<file path="src/rtl/sdm_pkg.sv">
`default_nettype none
// ============================================================================
// Module      : sdm_pkg
// Description : Shared constants, state encodings and step sign-extension
//               helper for the SDM interpolating upsampler.
// Revision    : 1.0 - initial release
// ============================================================================
package sdm_pkg;

    localparam int c_N_DEFAULT = 16;

    localparam logic [1:0] ST_IDLE  = 2'd0;
    localparam logic [1:0] ST_PRIME = 2'd1;
    localparam logic [1:0] ST_RUN   = 2'd2;

    // Sign-extends the low 'width' bits of value to 64 bits; callers cast
    // the result down to their accumulator width.
    function automatic logic [63:0] sext_step(input logic [63:0] value, input int width);
        logic [63:0] w_mask;
        logic [63:0] w_sign;
        w_mask = ~64'd0 << width;
        w_sign = (value >> (width - 1)) & 64'd1;
        if (w_sign != 64'd0) begin
            return value | w_mask;
        end
        return value & ~w_mask;
    endfunction

endpackage
`default_nettype wire

</file>
<file path="src/rtl/sdm_interp_upsampler.sv">
`default_nettype none
// ============================================================================
// Module      : sdm_interp_upsampler
// Description : Valid/ready fed upsampler producing one word per clk for the
//               SDM DAC core. INTERP_LINEAR_EN selects linear interpolation;
//               when undefined, a zero-order hold is built instead.
// Revision    : 1.0 - initial release
// ============================================================================
module sdm_interp_upsampler
    import sdm_pkg::*;
#(
    parameter int N     = c_N_DEFAULT,
    parameter int LOG2R = 1
) (
    input  logic         clk,
    input  logic         areset,
    input  logic [N-1:0] s_data,
    input  logic         s_valid,
    output logic         s_ready,
    output logic [N-1:0] dout,
    output logic         underrun
);

    localparam int c_R      = 1 << LOG2R;
    localparam int c_ACC_W  = N + LOG2R;
    localparam int c_STEP_W = N + 1;
    localparam int c_PH_W   = (LOG2R > 0) ? LOG2R : 1;
    localparam logic [c_PH_W-1:0] c_PH_LAST = c_PH_W'(c_R - 1);

    logic [1:0]         r_state;
    logic [c_PH_W-1:0]  r_phase;
    logic [N-1:0]       r_prev;
    logic [N-1:0]       r_cur;
    logic [c_ACC_W-1:0] r_acc;
    logic               r_underrun;

    logic               w_ready;
    logic               w_xfer;
    logic [N-1:0]       w_dout;
    logic [c_ACC_W-1:0] w_acc_run;
    logic [c_ACC_W-1:0] w_acc_load;
    logic               w_unused_prev;

`ifdef INTERP_LINEAR_EN
    logic [c_STEP_W-1:0] r_step;
    logic [c_STEP_W-1:0] w_step_load;

    assign w_acc_run   = r_acc + c_ACC_W'(sext_step(64'(r_step), c_STEP_W));
    assign w_acc_load  = c_ACC_W'(r_cur) << LOG2R;
    assign w_step_load = c_STEP_W'(s_data) - c_STEP_W'(r_cur);
`else
    assign w_acc_run   = r_acc;
    assign w_acc_load  = c_ACC_W'(s_data) << LOG2R;
`endif

    // prev is architectural state only; dout is rebuilt from acc.
    assign w_unused_prev = ^r_prev;

    assign w_xfer   = s_valid & w_ready;
    assign s_ready  = w_ready & ~areset;
    assign dout     = w_dout;
    assign underrun = r_underrun;

    always_comb begin
        w_ready = 1'b0;
        w_dout  = '0;
        case (r_state)
            ST_IDLE:  w_ready = 1'b1;
            ST_PRIME: w_ready = 1'b1;
            ST_RUN: begin
                w_ready = (r_phase == c_PH_LAST);
                w_dout  = r_acc[c_ACC_W-1:LOG2R];
            end
            default: begin
                w_ready = 1'b0;
                w_dout  = '0;
            end
        endcase
    end

    always_ff @(posedge clk) begin
        if (areset) begin
            r_state    <= ST_IDLE;
            r_phase    <= '0;
            r_prev     <= '0;
            r_cur      <= '0;
            r_acc      <= '0;
            r_underrun <= 1'b0;
`ifdef INTERP_LINEAR_EN
            r_step     <= '0;
`endif
        end else begin
            r_underrun <= 1'b0;
            case (r_state)
                ST_IDLE: begin
                    if (w_xfer) begin
                        r_cur   <= s_data;
                        r_state <= ST_PRIME;
                    end
                end
                ST_PRIME, ST_RUN: begin
                    if (r_state == ST_RUN && r_phase != c_PH_LAST) begin
                        r_acc   <= w_acc_run;
                        r_phase <= r_phase + c_PH_W'(1);
                    end else if (w_xfer) begin
                        r_prev  <= r_cur;
                        r_cur   <= s_data;
                        r_acc   <= w_acc_load;
                        r_phase <= '0;
                        r_state <= ST_RUN;
`ifdef INTERP_LINEAR_EN
                        r_step  <= w_step_load;
`endif
                    end else if (r_state == ST_RUN) begin
                        // Starved at a boundary: hold cur flat and flag it.
                        r_prev     <= r_cur;
                        r_acc      <= c_ACC_W'(r_cur) << LOG2R;
                        r_phase    <= '0;
                        r_underrun <= 1'b1;
`ifdef INTERP_LINEAR_EN
                        r_step     <= '0;
`endif
                    end
                end
                default: r_state <= ST_IDLE;
            endcase
        end
    end

endmodule
`default_nettype wire

</file>
<file path="config.mk">
export PLATFORM = ihp-sg13g2
export DESIGN_NAME = sdm_interp_upsampler
export DESIGN_NICKNAME = d
export VERILOG_FILES = /design/src/rtl/sdm_pkg.sv /design/src/rtl/sdm_interp_upsampler.sv
export SDC_FILE = /design/constraint.sdc
export NUM_CORES = 1
export LEC_CHECK = 0
export BUFFER_PORTS_ARGS = -buffer_cell sg13g2_buf_2
export CAP_MARGIN = 20
export CORE_ASPECT_RATIO = 1.5
export CORE_UTILIZATION = 45
export DETAILED_ROUTE_END_ITERATION = 8
export GPL_ROUTABILITY_DRIVEN = 1
export PLACE_DENSITY = 0.76
export SYNTH_ARGS = -nofsm -noshare
export SYNTH_HDL_FRONTEND = slang
export SYNTH_SLANG_ARGS = --single-unit
</file>
<file path="constraint.sdc">
create_clock -name clk -period 1 [get_ports clk]
set_input_delay 0.2 -clock clk [delete_from_list [all_inputs] [get_ports clk]]
set_output_delay 0.2 -clock clk [all_outputs]
set_load 0.05 [all_outputs]
</file>
<file path="ihp-sg13g2_excerpts/config.mk">
# Excerpt of ihp-sg13g2/config.mk
# A value set with ?= is a default, which the design's own settings replace.
export DONT_USE_CELLS += \
sg13g2_lgcp_1 \
sg13g2_sighold \
sg13g2_slgcp_1 \
sg13g2_dfrbp_2
export MIN_ROUTING_LAYER    ?= Metal2
export MAX_ROUTING_LAYER    ?= Metal5
</file>
<file path="ihp-sg13g2_excerpts/tech.lef">
# Excerpt of ihp-sg13g2/lef/sg13g2_tech.lef
LAYER Metal2
  TYPE ROUTING ;
  DIRECTION VERTICAL ;
  PITCH 0.48 ;
  WIDTH 0.20 ;
END Metal2
LAYER Metal3
  TYPE ROUTING ;
  DIRECTION HORIZONTAL ;
  PITCH 0.42 ;
  WIDTH 0.20 ;
END Metal3
LAYER Metal4
  TYPE ROUTING ;
  DIRECTION VERTICAL ;
  PITCH 0.48 ;
  WIDTH 0.20 ;
END Metal4
LAYER Metal5
  TYPE ROUTING ;
  DIRECTION HORIZONTAL ;
  PITCH 0.42 ;
  WIDTH 0.20 ;
END Metal5
# Excerpt of ihp-sg13g2/lef/sg13g2_stdcell.lef
SITE CoreSite
  CLASS CORE ;
  SIZE 0.48 BY 3.78 ;
END CoreSite
</file>
<file path="ihp-sg13g2_excerpts/setRC.tcl">
# Excerpt of ihp-sg13g2/setRC.tcl
# kohm/um and pF/um, for estimates until the routed wires are extracted.
set_layer_rc -layer Metal2 -resistance 2.53519E-03 -capacitance 1.69121E-04
set_layer_rc -layer Metal3 -resistance 1.54329E-03 -capacitance 1.82832E-04
set_layer_rc -layer Metal4 -resistance 6.31424E-04 -capacitance 1.66454E-04
set_layer_rc -layer Metal5 -resistance 6.84051E-04 -capacitance 8.57431E-05
set_wire_rc -signal -resistance 2.07259E-03 -capacitance 1.73072E-04
set_wire_rc -clock -resistance 2.48603E-03 -capacitance 1.44812E-04
</file>
<file path="ihp-sg13g2_excerpts/cells.lib">
/* Parts of the Liberty data used for synthesis and timing (excerpt, values as in the source).
   Cells: for some kinds of gate, the type with the most instances after synthesis of the first run.
   It also covers part of the worst setup path after synthesis of the first run. Some of that path's
   arcs have their delay table, with only the index points near the path's slews and loads. Other
   cells, attributes and tables are omitted. */
/* ihp-sg13g2/lib/sg13g2_stdcell_typ_1p20V_25C.lib */
library (sg13g2_stdcell_typ_1p20V_25C) {
  delay_model : table_lookup;
  capacitive_load_unit (1,pf);
  leakage_power_unit : "1pW";
  time_unit : "1ns";
  voltage_unit : "1V";
  input_threshold_pct_fall : 50;
  input_threshold_pct_rise : 50;
  nom_temperature : 25;
  nom_voltage : 1.2;
  output_threshold_pct_fall : 50;
  output_threshold_pct_rise : 50;
  slew_lower_threshold_pct_fall : 20;
  slew_lower_threshold_pct_rise : 20;
  slew_upper_threshold_pct_fall : 80;
  slew_upper_threshold_pct_rise : 80;
  operating_conditions (sg13g2_stdcell_typ_1p20V_25C) {
    process : 1;
    temperature : 25;
    voltage : 1.2;
  }
  lu_table_template (TIMING_DELAY_7x7ds1) {
    variable_1 : input_net_transition;
    variable_2 : total_output_net_capacitance;
  }
  cell (sg13g2_a22oi_1) {
    area : 10.8486;
    cell_leakage_power : 138.865;
    pin (Y) {
      direction : "output";
      function : "!((A1*A2)+(B1*B2))";
      max_capacitance : 0.3;
    }
    pin (A1) {
      direction : "input";
      capacitance : 0.00310361;
    }
    pin (A2) {
      direction : "input";
      capacitance : 0.00309569;
    }
    pin (B1) {
      direction : "input";
      capacitance : 0.00303787;
    }
    pin (B2) {
      direction : "input";
      capacitance : 0.00301539;
    }
  }
  cell (sg13g2_and2_1) {
    area : 9.072;
    cell_leakage_power : 137.61;
    pin (X) {
      direction : "output";
      function : "(A*B)";
      max_capacitance : 0.3;
      timing () {
        related_pin : "B";
        timing_sense : positive_unate;
        timing_type : combinational;
        cell_rise (TIMING_DELAY_7x7ds1) {
          index_1 ("0.0966, 0.174");
          index_2 ("0.039, 0.0648");
          values ( \
            "0.21506, 0.286705", \
            "0.237393, 0.309169" \
          );
        }
      }
    }
    pin (A) {
      direction : "input";
      capacitance : 0.00254256;
    }
    pin (B) {
      direction : "input";
      capacitance : 0.00253612;
    }
  }
  cell (sg13g2_buf_1) {
    area : 7.2576;
    pin (X) {
      direction : "output";
      function : "A";
      max_capacitance : 0.3;
      timing () {
        related_pin : "A";
        timing_sense : positive_unate;
        timing_type : combinational;
        cell_rise (TIMING_DELAY_7x7ds1) {
          index_1 ("0.0966, 0.174, 0.3294");
          index_2 ("0.001, 0.0234, 0.039");
          values ( \
            "0.0829743, 0.149228, 0.192875", \
            "0.103788, 0.170779, 0.214343", \
            "0.132908, 0.202704, 0.246186" \
          );
        }
      }
    }
    pin (A) {
      direction : "input";
      capacitance : 0.00226339;
    }
  }
  cell (sg13g2_dfrbpq_1) {
    area : 48.9888;
    cell_leakage_power : 510.516;
    pin (Q) {
      direction : "output";
      function : "IQ";
      max_capacitance : 0.3;
      timing () {
        related_pin : "CLK";
        timing_sense : non_unate;
        timing_type : rising_edge;
        cell_rise (TIMING_DELAY_7x7ds1) {
          index_1 ("0.0186, 0.0966");
          index_2 ("0.001, 0.0234, 0.039");
          values ( \
            "0.156312, 0.221556, 0.264872", \
            "0.193883, 0.259702, 0.303134" \
          );
        }
      }
    }
    pin (CLK) {
      direction : "input";
      capacitance : 0.00276968;
    }
    pin (D) {
      direction : "input";
      capacitance : 0.00141962;
    }
    pin (RESET_B) {
      direction : "input";
      capacitance : 0.00508666;
    }
    ff (IQ,IQN) {
      clear : "RESET_B'";
      clocked_on : "CLK";
      next_state : "D";
    }
  }
  cell (sg13g2_inv_2) {
    area : 7.2576;
    pin (Y) {
      direction : "output";
      function : "!(A)";
      max_capacitance : 0.6;
      timing () {
        related_pin : "A";
        timing_sense : negative_unate;
        timing_type : combinational;
        cell_fall (TIMING_DELAY_7x7ds1) {
          index_1 ("0.0186, 0.0966, 0.174");
          index_2 ("0.001, 0.0468");
          values ( \
            "0.0173028, 0.0716669", \
            "0.0342181, 0.117249", \
            "0.0429622, 0.15119" \
          );
        }
      }
    }
    pin (A) {
      direction : "input";
      capacitance : 0.00567488;
    }
  }
  cell (sg13g2_nor2_1) {
    area : 7.2576;
    cell_leakage_power : 82.9235;
    pin (Y) {
      direction : "output";
      function : "!(A+B)";
      max_capacitance : 0.3;
    }
    pin (A) {
      direction : "input";
      capacitance : 0.00304068;
    }
    pin (B) {
      direction : "input";
      capacitance : 0.00291906;
    }
  }
  cell (sg13g2_nor2_2) {
    area : 10.8864;
    pin (Y) {
      direction : "output";
      function : "!(A+B)";
      max_capacitance : 0.3;
      timing () {
        related_pin : "A";
        timing_sense : negative_unate;
        timing_type : combinational;
        cell_rise (TIMING_DELAY_7x7ds1) {
          index_1 ("0.0186, 0.0966");
          index_2 ("0.001, 0.0234, 0.039, 0.0648");
          values ( \
            "0.0393946, 0.106203, 0.15156, 0.226241", \
            "0.0627281, 0.136898, 0.183051, 0.258155" \
          );
        }
      }
    }
    pin (A) {
      direction : "input";
      capacitance : 0.00580332;
    }
    pin (B) {
      direction : "input";
      capacitance : 0.00560432;
    }
  }
  cell (sg13g2_o21ai_1) {
    area : 9.072;
    cell_leakage_power : 126.64;
    pin (Y) {
      direction : "output";
      function : "!((A1+A2)*B1)";
      max_capacitance : 0.3;
    }
    pin (A1) {
      direction : "input";
      capacitance : 0.00337155;
    }
    pin (A2) {
      direction : "input";
      capacitance : 0.0033406;
    }
    pin (B1) {
      direction : "input";
      capacitance : 0.00320963;
    }
  }
}
</file>
* Word level (Yosys, flattened, before mapping)
Index checks and enable logic that the tools add are counted.
** Word-level totals
- Register bits after elaboration :: 37
- Latch bits :: 0
- Bits in writable memories :: 0
- ROM bits :: 0
- Input port bits :: 19
- Output and inout port bits :: 18
- Memories kept :: 0
** Cells by class
- Add/sub/neg operators :: 1
- $mul :: 0
- Divide/modulo/power cells :: 0
- Magnitude comparators :: 0
- Eq/ne operators :: 5
- Shift-type cells :: 0
- Multiplexer cells :: 15
- Bitwise operators :: 6
- Reductions and logical operators :: 12
** Operators by type and width (number)
- $mux W16 :: 3
- $mux W17 :: 2
- $pmux W16 S2 :: 1
- $mux W2 :: 3
- $ne A2 B2 Y1 const B :: 3
- $reduce_and A3 Y1 :: 2
- $mux W1 :: 4
- $not A1 Y1 :: 4
- $pmux W2 S2 :: 1
- $reduce_and A2 Y1 :: 2
- $reduce_bool A2 Y1 :: 2
- $reduce_or A2 Y1 :: 2
- $reduce_or A4 Y1 :: 1
- $reduce_bool A3 Y1 :: 1
- $and A1 B1 Y1 :: 2
- $eq A2 B1 Y1 const B :: 1
- $eq A2 B2 Y1 const B :: 1
- $logic_not A2 Y1 :: 1
- $pmux W1 S2 :: 1
- $add A1 B1 Y1 const B :: 1
- $logic_and A1 B1 Y1 :: 1

* Depth between registers and ports, before layout
Gate-level depths: netlist of the first run.
- Depth in word-level cells :: 7
- Depth in mapped cells :: 6
- Gate-level depth less buffers :: 4

* Worst setup path after synthesis of the first run
Ideal clock, no wire load.
- Kind :: reg2out
- Start point :: register r_state[1]
- End point :: output dout[10]
- Arrival time :: 0.775 ns
- Slack :: 0.025 ns
- Stages on the path, launching flop included :: 5
- Buffers on the path :: 1
- Cells stage by stage :: dfrbpq_1 inv_2 nor2_2 buf_1 and2_1
** Between the ends
- Word-level cells in the longest chain between the ends :: 2
** RTL lines
- start: declaration :: line sdm_interp_upsampler.sv:30 : logic [1:0] r_state;
- start signal: assignment :: line sdm_interp_upsampler.sv:83 : r_state <= ST_IDLE;
- start signal: assignment :: line sdm_interp_upsampler.sv:98 : r_state <= ST_PRIME;
- start signal: assignment :: line sdm_interp_upsampler.sv:110 : r_state <= ST_RUN;
- $eq A2 B2 Y1 :: line sdm_interp_upsampler.sv:67 : case (r_state)
- $mux W16 :: line sdm_interp_upsampler.sv:67
- end: declaration :: line sdm_interp_upsampler.sv:20 : output logic [N-1:0] dout,
Every way passes these cells.

* Final worst setup path of the first run
- Start point :: register r_state[1]
- End point :: output dout[1]
The elaborated chain is that of the path after synthesis.

* Cells and area after synthesis of the first run, for the excerpt's cell types
** Cells by type
- dfrbpq_1 :: number 36, area 1763.6 um^2
- and2_1 :: number 33, area 299.4 um^2
- o21ai_1 :: number 17, area 154.2 um^2
- nor2_1 :: number 17, area 123.4 um^2
- a22oi_1 :: number 16, area 173.6 um^2
- buf_1 :: number 3, area 21.8 um^2
- nor2_2 :: number 1, area 10.9 um^2
- inv_2 :: number 1, area 7.3 um^2
- other types (16) :: number 40, area 486.3 um^2
- total :: number 164, area 3040.3 um^2

* Worst setup path after synthesis of the first run, arc by arc
Ideal clock, no wire load.
** Start of the path
- Kind :: reg2out
- Launch clock arrival :: 0.0000 ns
** Arcs
- dfrbpq_1 :: timing arc CLK -> Q, edges rise -> rise, input transition 0.0000 ns, load capacitance 0.0198 pF, cell delay 0.2020 ns, output arrival 0.2020 ns
- inv_2 :: timing arc A -> Y, edges rise -> fall, input transition 0.0893 ns, load capacitance 0.0091 pF, cell delay 0.0469 ns, output arrival 0.2488 ns
- nor2_2 :: timing arc A -> Y, edges fall -> rise, input transition 0.0322 ns, load capacitance 0.0237 pF, cell delay 0.1125 ns, output arrival 0.3614 ns
- buf_1 :: timing arc A -> X, edges rise -> rise, input transition 0.1194 ns, load capacitance 0.0259 pF, cell delay 0.1625 ns, output arrival 0.5239 ns
- and2_1 :: timing arc B -> X, edges rise -> rise, input transition 0.1142 ns, load capacitance 0.0500 pF, cell delay 0.2507 ns, output arrival 0.7746 ns
** End of the path
- Arrival time :: 0.7746 ns
- Data required time :: 0.8000 ns
- Slack :: 0.0254 ns

==> impl_metrics.toml, run 1 <==
[yosys]
netlist_area_mm2 = 0.00304
synthCells = 164
postSynthAreaPerCell_um2 = 18.5
ys_seq_area_share_pct = 58.0
netlist-cell-type-count = 24
yosys_warnings = 1
synth_top_cell_by_area = "dfrbpq_1"
post-synth-top-area-fraction_pct = 58.0
synth.area.top_cells = "dfrbpq_1, and2_1, a22oi_1, o21ai_1, nor2_1"
synth-seq-cells = 36

[worst_setup_path]
path_buf_inv = 3
worst-setup-path-type = "reg2out"
start_kind = "flop"
slowest_stage = "dfrbpq_2"
cpMostUsedCell = "buf_8"
max_stage_delay_ns = 0.20
crit_family = "buffers and inverters"
path_cells = "inv_4 -> nor2_2 -> buf_8 -> and2_1 -> buf_8"
cp_max_fo = 5
arrival_ns = 0.92
end_kind = "output port"
worstPathRequired_ns = 0.80

[finish]
fill_cells = 345
layout-drive-gt1-share_pct = 26.0
most-common-layout-cells = "tiehi, dfrbpq_1, and2_1"
nets = 282
layout_commonest_cell = "tiehi"
diodes = 0
multi_input_area_mm2 = 0.00102
post-route-util_pct = 63.4
synthToLayoutAreaGrowth_pct = 36.8
ff_latch_area_mm2 = 0.00177

[route]
first_pass_iters = 4
dr_wl_metal4_um = 209
wl_metal3_um = 1960
wl_metal2_um = 3410
vias = 1347
wl_um = 5580
drt_iter0_markers = 81
post-route-drc-count = 0
routedWlPerCell_um = 21.0
vias_per_cell = 5.08
drtAntennaViolNets = 0

[run_status]
status = "finished with violations"
violations = "negative setup slack"

[job]
max_cap_viol_count = 0

[power_and_ir_drop]
power_density_mw_per_mm2 = 725
peakVddDrop_mv = 9.51
leakage_nw = 179
p_total_w = 0.00302

[cts]
cts_sinks = 36
hold_buffers = 0
cts_tree = "done"
clock_latency_ns = 0.22
htree_levels = 3
cts-root-buf = "buf_4"
clk_pin_slew_ns = 0.04
cts_buffers = 9
max-clock-path-buffers = 2

[floorplan]
tap_cells = 0
fp-row-count = 26
pin_count = 37
core_mm2 = 0.00656
dieArea_mm2 = 0.0139
die_x_um = 102
die_h_um = 136
initial_core_util_pct = 46.4

[grt]
grtUsageTotal_pct = 6.24
grt_pass1_vias = 1383
grt_pass1_wl_um = 8840
grt_max_degree = 9
antenna_found_initial = 0
overflow = 0

[sta]
min_period_over_period_pct = 112
fmax_ghz = 0.893
tns_ns = -2.10
clock_skew_ns = 0.00245
grt_setup_unrepaired = "true"
setup_viol = 35
min_period_ns = 1.12
worst_slew_pin_slew_ns = 0.177
hold_slack_ns = 0.152
drv_fanout = 0
final-hold-violation-count = 0
setup_ws_ns = -0.119
slew_headroom_pct = 92.9
drv_slew = 0

[place]
dp_hpwl_um = 4040
gp_congestion = 0.475
numPortBuffers = 36

[min_path]
hold_class = "in2reg"
==> registers in the layout, summed over array words and instances (netlist names) <==
register and flops:
r_acc 16, r_phase 1, r_state 2, underrun 1, r_cur 16
==> path summary, 6_finish.rpt <==
path / start / end / slack [ns] / depth (start not counted)
max: r_state[1] / dout[1] / -0.12 / 5
min: areset / r_cur[15] / 0.15 / 2
max reg2reg: r_state[0] / r_acc[6] / -0.04 / 6
min reg2reg: r_acc[7] / r_acc[7] / 0.28 / 2
==> cell type report <==
class / count / area share [%]
clock inverter: 4 / 0.523
timing repair buffer: 66 / 22.6
clock buffer: 9 / 3.14
inverter: 3 / 0.523
tie: 36 / 6.28
sequential: 36 / 42.5
multi-input combinational: 111 / 24.4
==> cell usage after synthesis <==
cell and count:
dfrbpq_1 36, inv_2 1, and3_1 1, nand2b_2 1, nand2_1 16, nor2b_2 1, nor2b_1 1, xnor2_1 1
inv_1 2, buf_16 2, nor2_1 17, a21oi_1 1, buf_1 3, a22oi_1 16, nor2_2 1, o21ai_1 17
buf_4 3, and2_1 33, tiehi 1, nand3b_1 2, nor3_1 2, buf_8 3, a21o_1 1, buf_2 2
==> worst reg2reg max path, stage delays in order (launching register included) <==
cell      delay, ns
dfrbpq_2       0.20
buf_1          0.08
buf_2          0.08
nand3b_1       0.15
a21o_2         0.21
buf_8          0.10
o21ai_1        0.09
==> repair_timing <==
| item | in CTS | in global routing |
|---|---|---|
| setup buffers | 13 | 2 |
| resized for setup | 48 | 14 |
| endpoints found under the setup margin | 23 | 50 |
| pin swaps | 9 | 15 |
| endpoints found under the hold margin | 0 | 0 |
==> cell families after synthesis <==
family / Yosys count / synth area share, %
AOI/OAI and AO/OA: 35 / 11.5
buffers and inverters: 16 / 8.65
and+or+nand+nor: 75 / 21.1
other: 1 / 0.239
xor gates and xnor gates: 1 / 0.477
DFF: 36 / 58.0
==> stage by stage <==
step                cells  setup WS (ns)  area [um^2]
floorplan             199         0.0254         3290
global placement      237         0.0276         3520
detailed placement    237      -0.000701         3520
CTS                   263        -0.0985         4070
global route          265         -0.189         4160
finish                265         -0.119         4160
==> report_power, final <==
group / total [W] / switching, W / internal [W]
registers: 0.00206 / 0.0000188 / 0.00204
clock network: 0.000673 / 0.000332 / 0.000341
logic: 0.000289 / 0.000150 / 0.000139
==> layer usage <==
layer	GRT usage, %	part of all wire, %
Metal3	7.75	35
Metal5	0	0
Metal4	0	3.7
Metal2	19.1	61
(Power assumes the default switching activity.)
==> run 2: changes to the inputs <==
- ABC_AREA: unset -> 1
- PLACE_DENSITY: 0.76 -> 0.75
- clock period: 1 -> 1.35 ns (I/O delays scaled with it)
==> impl_metrics.toml, run 2 <==
[finish]
diodes = 0
synthToLayoutAreaGrowth_pct = 24.9
fill_cells = 380
layout-drive-gt1-share_pct = 23.3
top_regs = "r_acc x16, r_cur x16, r_state x2"
layout.cells.non_filler = 287
most-common-layout-cells = "nand2_1, buf_2, tiehi"
nets = 304
design_area_mm2 = 0.00390
post-route-util_pct = 58.6
layout_commonest_cell = "nand2_1"

[grt]
grt_pass1_vias = 1387
grt_max_degree = 9
grt_pass1_wl_um = 8730
antenna_found_initial = 0
overflow = 0
grtUsageTotal_pct = 5.93

[worst_setup_path]
worst-setup-path-type = "reg2out"
path_cells = "inv_1 -> nor2_1 -> inv_1 -> buf_2 -> nor2b_1 -> buf_2"
start_kind = "flop"
reg2regPathDepth = 9
worstPathRequired_ns = 1.08
cp_max_fo = 8
slowest_stage = "dfrbpq_2"
end_kind = "output port"
max_stage_delay_ns = 0.21
arrival_ns = 0.95

[floorplan]
pin_count = 37
die_x_um = 103
tap_cells = 0
fp-row-count = 26
die_h_um = 137
initial_core_util_pct = 47.0
core_mm2 = 0.00665
dieArea_mm2 = 0.0141

[sta]
final-hold-violation-count = 0
min_period_ns = 1.22
drv_fanout = 0
grt_setup_unrepaired = "false"
clock_skew_ns = 0.00451
fmax_ghz = 0.820
min_period_over_period_pct = 90.4
worst_slew_pin_slew_ns = 0.188
tns_ns = 0
drv_slew = 0
slew_headroom_pct = 92.5
setup_viol = 0

[yosys]
synth.area.top_cells = "dfrbpq_1, nand2_1, a21oi_1, nand3_1, nand2_2"
netlist_area_mm2 = 0.00312
ys_seq_area_share_pct = 56.4
synthCells = 194
ys_top_cells_by_count = "nand2_1, dfrbpq_1, a21oi_1, nand3_1, nor2b_1"
postSynthAreaPerCell_um2 = 16.1
synth_top_cell_by_area = "dfrbpq_1"
synth-seq-cells = 36
netlist-cell-type-count = 19
synth.most_common_cell = "nand2_1"
yosys_warnings = 1
ys.flop_type = "dfrbpq_1"
post-synth-top-area-fraction_pct = 56.4

[route]
drt_iter0_markers = 62
vias = 1395
vias_per_cell = 4.86
first_pass_iters = 4
routedWlPerCell_um = 19.6
post-route-drc-count = 0
drtAntennaViolNets = 0
wl_um = 5630

[min_path]
hold_depth = 2
hold_class = "in2reg"

[power_and_ir_drop]
peakVddDrop_mv = 4.51
power_density_mw_per_mm2 = 567
leakage_nw = 187

[run_status]
status = "finished, final reports clean"

[cts]
cts_resized = 0
clk_pin_slew_ns = 0.04
cts_buffers = 9
cts_sinks = 36
htree_levels = 3
cts_setup_buffers = 0
hold_buffers = 0
clock_latency_ns = 0.22
max-clock-path-buffers = 2
cts-root-buf = "buf_4"
cts_tree = "done"

[place]
numPortBuffers = 36
gp_congestion = 0.466
dp.cells = 274
dp_hpwl_um = 4390
placed_area_mm2 = 0.00372

[job]
max_cap_viol_count = 0
==> run 2: cell count changes after synthesis, sizes merged, moves of 2 or more <==
| cell | previous run | this run |
|---|---|---|
| nand2 | 16 | 85 |
| and2 | 33 | 1 |
| a21oi | 1 | 19 |
| nand3 | 0 | 17 |
| o21ai | 17 | 0 |
| a22oi | 16 | 0 |
| nor2 | 18 | 3 |
| nor2b | 2 | 16 |
| buf | 13 | 9 |
| nand3b | 2 | 0 |
==> run 2: logic make-up after synthesis <==
group	count (synthesis)	synth area share [%]
AO/OA/AOI/OAI	20	6.10
buffers and inverters	13	4.53
flip-flops	36	56.4
other	1	0.232
AND/OR/NAND/NOR	124	32.7
==> run 2: path summary, 6_finish.rpt <==
check	slack, ns	endpoint	start
setup / recovery	0.13	dout[11]	r_state[1]
hold / removal	0.24	underrun	s_valid
setup reg to reg	0.26	r_acc[15]	r_state[0]
hold reg to reg	0.29	r_acc[2]	r_acc[2]
==> run 2: power breakdown <==
part,switching (W),total [W],internal [W]
clock network,0.000249,0.000502,0.000253
registers,0.0000178,0.00153,0.00151
logic,0.000111,0.000180,0.0000690
total,0.000377,0.00221,0.00184
==> run 2: worst max-delay path, delay by kind of cell, from the launching register on <==
family	cells	cell delay, ns
DFF	1	0.21
and+or+nand+nor	2	0.13
buffers and inverters	4	0.40
==> run 2: metal layers <==
metal | routed length [um] | track usage (%)
Metal3 | 2210 | 8.34
Metal2 | 3310 | 16.4
Metal5 | 0 | 0
Metal4 | 107 | 0
==> run 2: cell type report <==
cell class / count / area [um^2] / share of cell area (%)
clock buffer: 9 / 131 / 3.35
clock inverter: 4 / 21.8 / 0.558
tie: 36 / 261 / 6.70
timing repair buffer: 54 / 483 / 12.4
multi-input combinational: 144 / 1220 / 31.2
inverter: 4 / 23.6 / 0.605
sequential: 36 / 1770 / 45.3
==> run 2: through the flow <==
step           setup WS [ns]  power, W  hold slack [ns]
2_1_floorplan          0.186   0.00168            0.268
3_3_place_gp           0.280   0.00172            0.279
3_5_place_dp           0.259   0.00173            0.282
4_1_cts               0.0428   0.00222            0.223
5_1_grt               0.0214   0.00230            0.213
6_report               0.130   0.00221            0.239
==> run 3: changes to the inputs <==
- CORE_ASPECT_RATIO: 1.5 -> 1.1
==> impl_metrics.toml, run 3 (same netlist as run 2, synthesis figures left out) <==
[run_status]
status = "finished, final reports clean"

[worst_setup_path]
cp_max_fo = 6
arrival_ns = 0.97
path_cells = "inv_1 -> nor2_1 -> inv_2 -> buf_1 -> nor2b_1 -> buf_2"
path_buf_inv = 4
end_kind = "output port"
start_kind = "flop"
slowest_stage = "dfrbpq_2"
max_stage_delay_ns = 0.21
worstPathRequired_ns = 1.08
crit_family = "buffers and inverters"
worst-setup-path-type = "reg2out"

[finish]
nets = 307
design_area_mm2 = 0.00392
layout_commonest_cell = "nand2_1"
most-common-layout-cells = "nand2_1, buf_2, tiehi"
diodes = 0
synthToLayoutAreaGrowth_pct = 25.4
post-route-util_pct = 59.8
layout-drive-gt1-share_pct = 23.1
top_regs = "r_acc x16, r_cur x16, r_state x2"

[grt]
grtUsageTotal_pct = 5.66
grt_pass1_wl_um = 8520
antenna_found_initial = 0
grt_max_degree = 9
overflow = 0
grt_pass1_vias = 1453

[sta]
fmax_ghz = 0.804
setup_viol = 0
hold_slack_ns = 0.225
setup_ws_ns = 0.106
tns_ns = 0
min_period_over_period_pct = 92.2
final-hold-violation-count = 0
clock_skew_ns = 0.00425
drv_slew = 0
min_period_ns = 1.24
drv_fanout = 0
grt_setup_unrepaired = "false"
slew_headroom_pct = 92.9
worst_slew_pin_slew_ns = 0.177

[route]
routedWlPerCell_um = 18.5
first_pass_iters = 4
drtAntennaViolNets = 0
post-route-drc-count = 0
wl_um = 5370
vias = 1414
vias_per_cell = 4.88
drt_iter0_markers = 57

[place]
placed_area_mm2 = 0.00371
gp_congestion = 0.472
post-place-ws_ns = 0.201
dp_hpwl_um = 4160
numPortBuffers = 36

[power_and_ir_drop]
p_seq_share_pct = 69.2
peakVddDrop_mv = 4.81
switching_share_pct = 16.9
power_density_mw_per_mm2 = 564
leakage_nw = 179
p_sw_w = 0.000374
pwr-share-clk_pct = 22.6
p_comb_share_pct = 8.2
p_int_w = 0.00184

[floorplan]
die_x_um = 114
fp-row-count = 22
core_mm2 = 0.00655
pin_count = 37
tap_cells = 0
initial_core_util_pct = 47.7
dieArea_mm2 = 0.0140
die_h_um = 122

[cts]
cts_sinks = 36
htree_levels = 3
cts-root-buf = "buf_4"
cts_buffers = 9
hold_buffers = 0
cts_tree = "done"
max-clock-path-buffers = 2
clk_pin_slew_ns = 0.04
clock_latency_ns = 0.22

[job]
max_cap_viol_count = 0

[min_path]
hold_class = "in2reg"
==> run 3: area by class of cell <==
type / instances / area [um^2]
repair buffers: 57 / 501
multi-input cells: 144 / 1210
inverters: 4 / 25.4
fillers: 370 / 2630
tie cells: 36 / 261
clock buffers: 9 / 131
flip-flops and latches: 36 / 1770
clock inverters: 4 / 21.8
==> run 3: timing repair <==
| action | CTS | global route |
|---|---|---|
| endpoints found under the setup margin | 10 | 12 |
| pin swaps | 0 | 0 |
| hold endpoints to repair | 0 | 0 |
| setup buffers | 0 | 4 |
| resized for setup | 2 | 4 |
==> run 3: worst paths after layout <==
path                            cells past startpoint       start          to  slack [ns]
worst min register to register                      2   r_acc[10]   r_acc[10]        0.29
worst max-delay path                                6  r_state[1]     dout[8]        0.11
worst max register to register                      9  r_state[0]    r_acc[2]        0.27
worst min-delay path                                2      areset  r_state[1]        0.23
==> run 3: through the flow <==
step           instances  total power, W
6_report             290         0.00221
5_1_grt              290         0.00229
4_1_cts              286         0.00222
3_5_place_dp         273         0.00172
3_3_place_gp         273         0.00172
2_1_floorplan        229         0.00168
==> run 3: layer usage <==
layer,GRT usage (%),routed length (um),vias up
Metal1,-,-,805
Metal2,15.1,3100,592
Metal3,8.34,2180,17
Metal4,0,88,0
Metal5,0,0,-
==> run 3: worst reg2reg max path, stage by stage (launching register included) <==
cell and delay (ns):
dfrbpq_1 0.24, inv_2 0.05, nand2_2 0.04, nand2_2 0.13, nand2_2 0.13, buf_2 0.18, nand2_2 0.08, nand2_1 0.05
nand2_1 0.05, nand2_1 0.04
==> run 3: power by group through the flow <==
stage,combinational (W),sequential [W],clock [W]
detailed placement,0.000177,0.00155,0
global route,0.000205,0.00153,0.000557
CTS,0.000179,0.00153,0.000510
floorplan,0.000133,0.00154,0
finish,0.000181,0.00153,0.000499
global placement,0.000174,0.00155,0
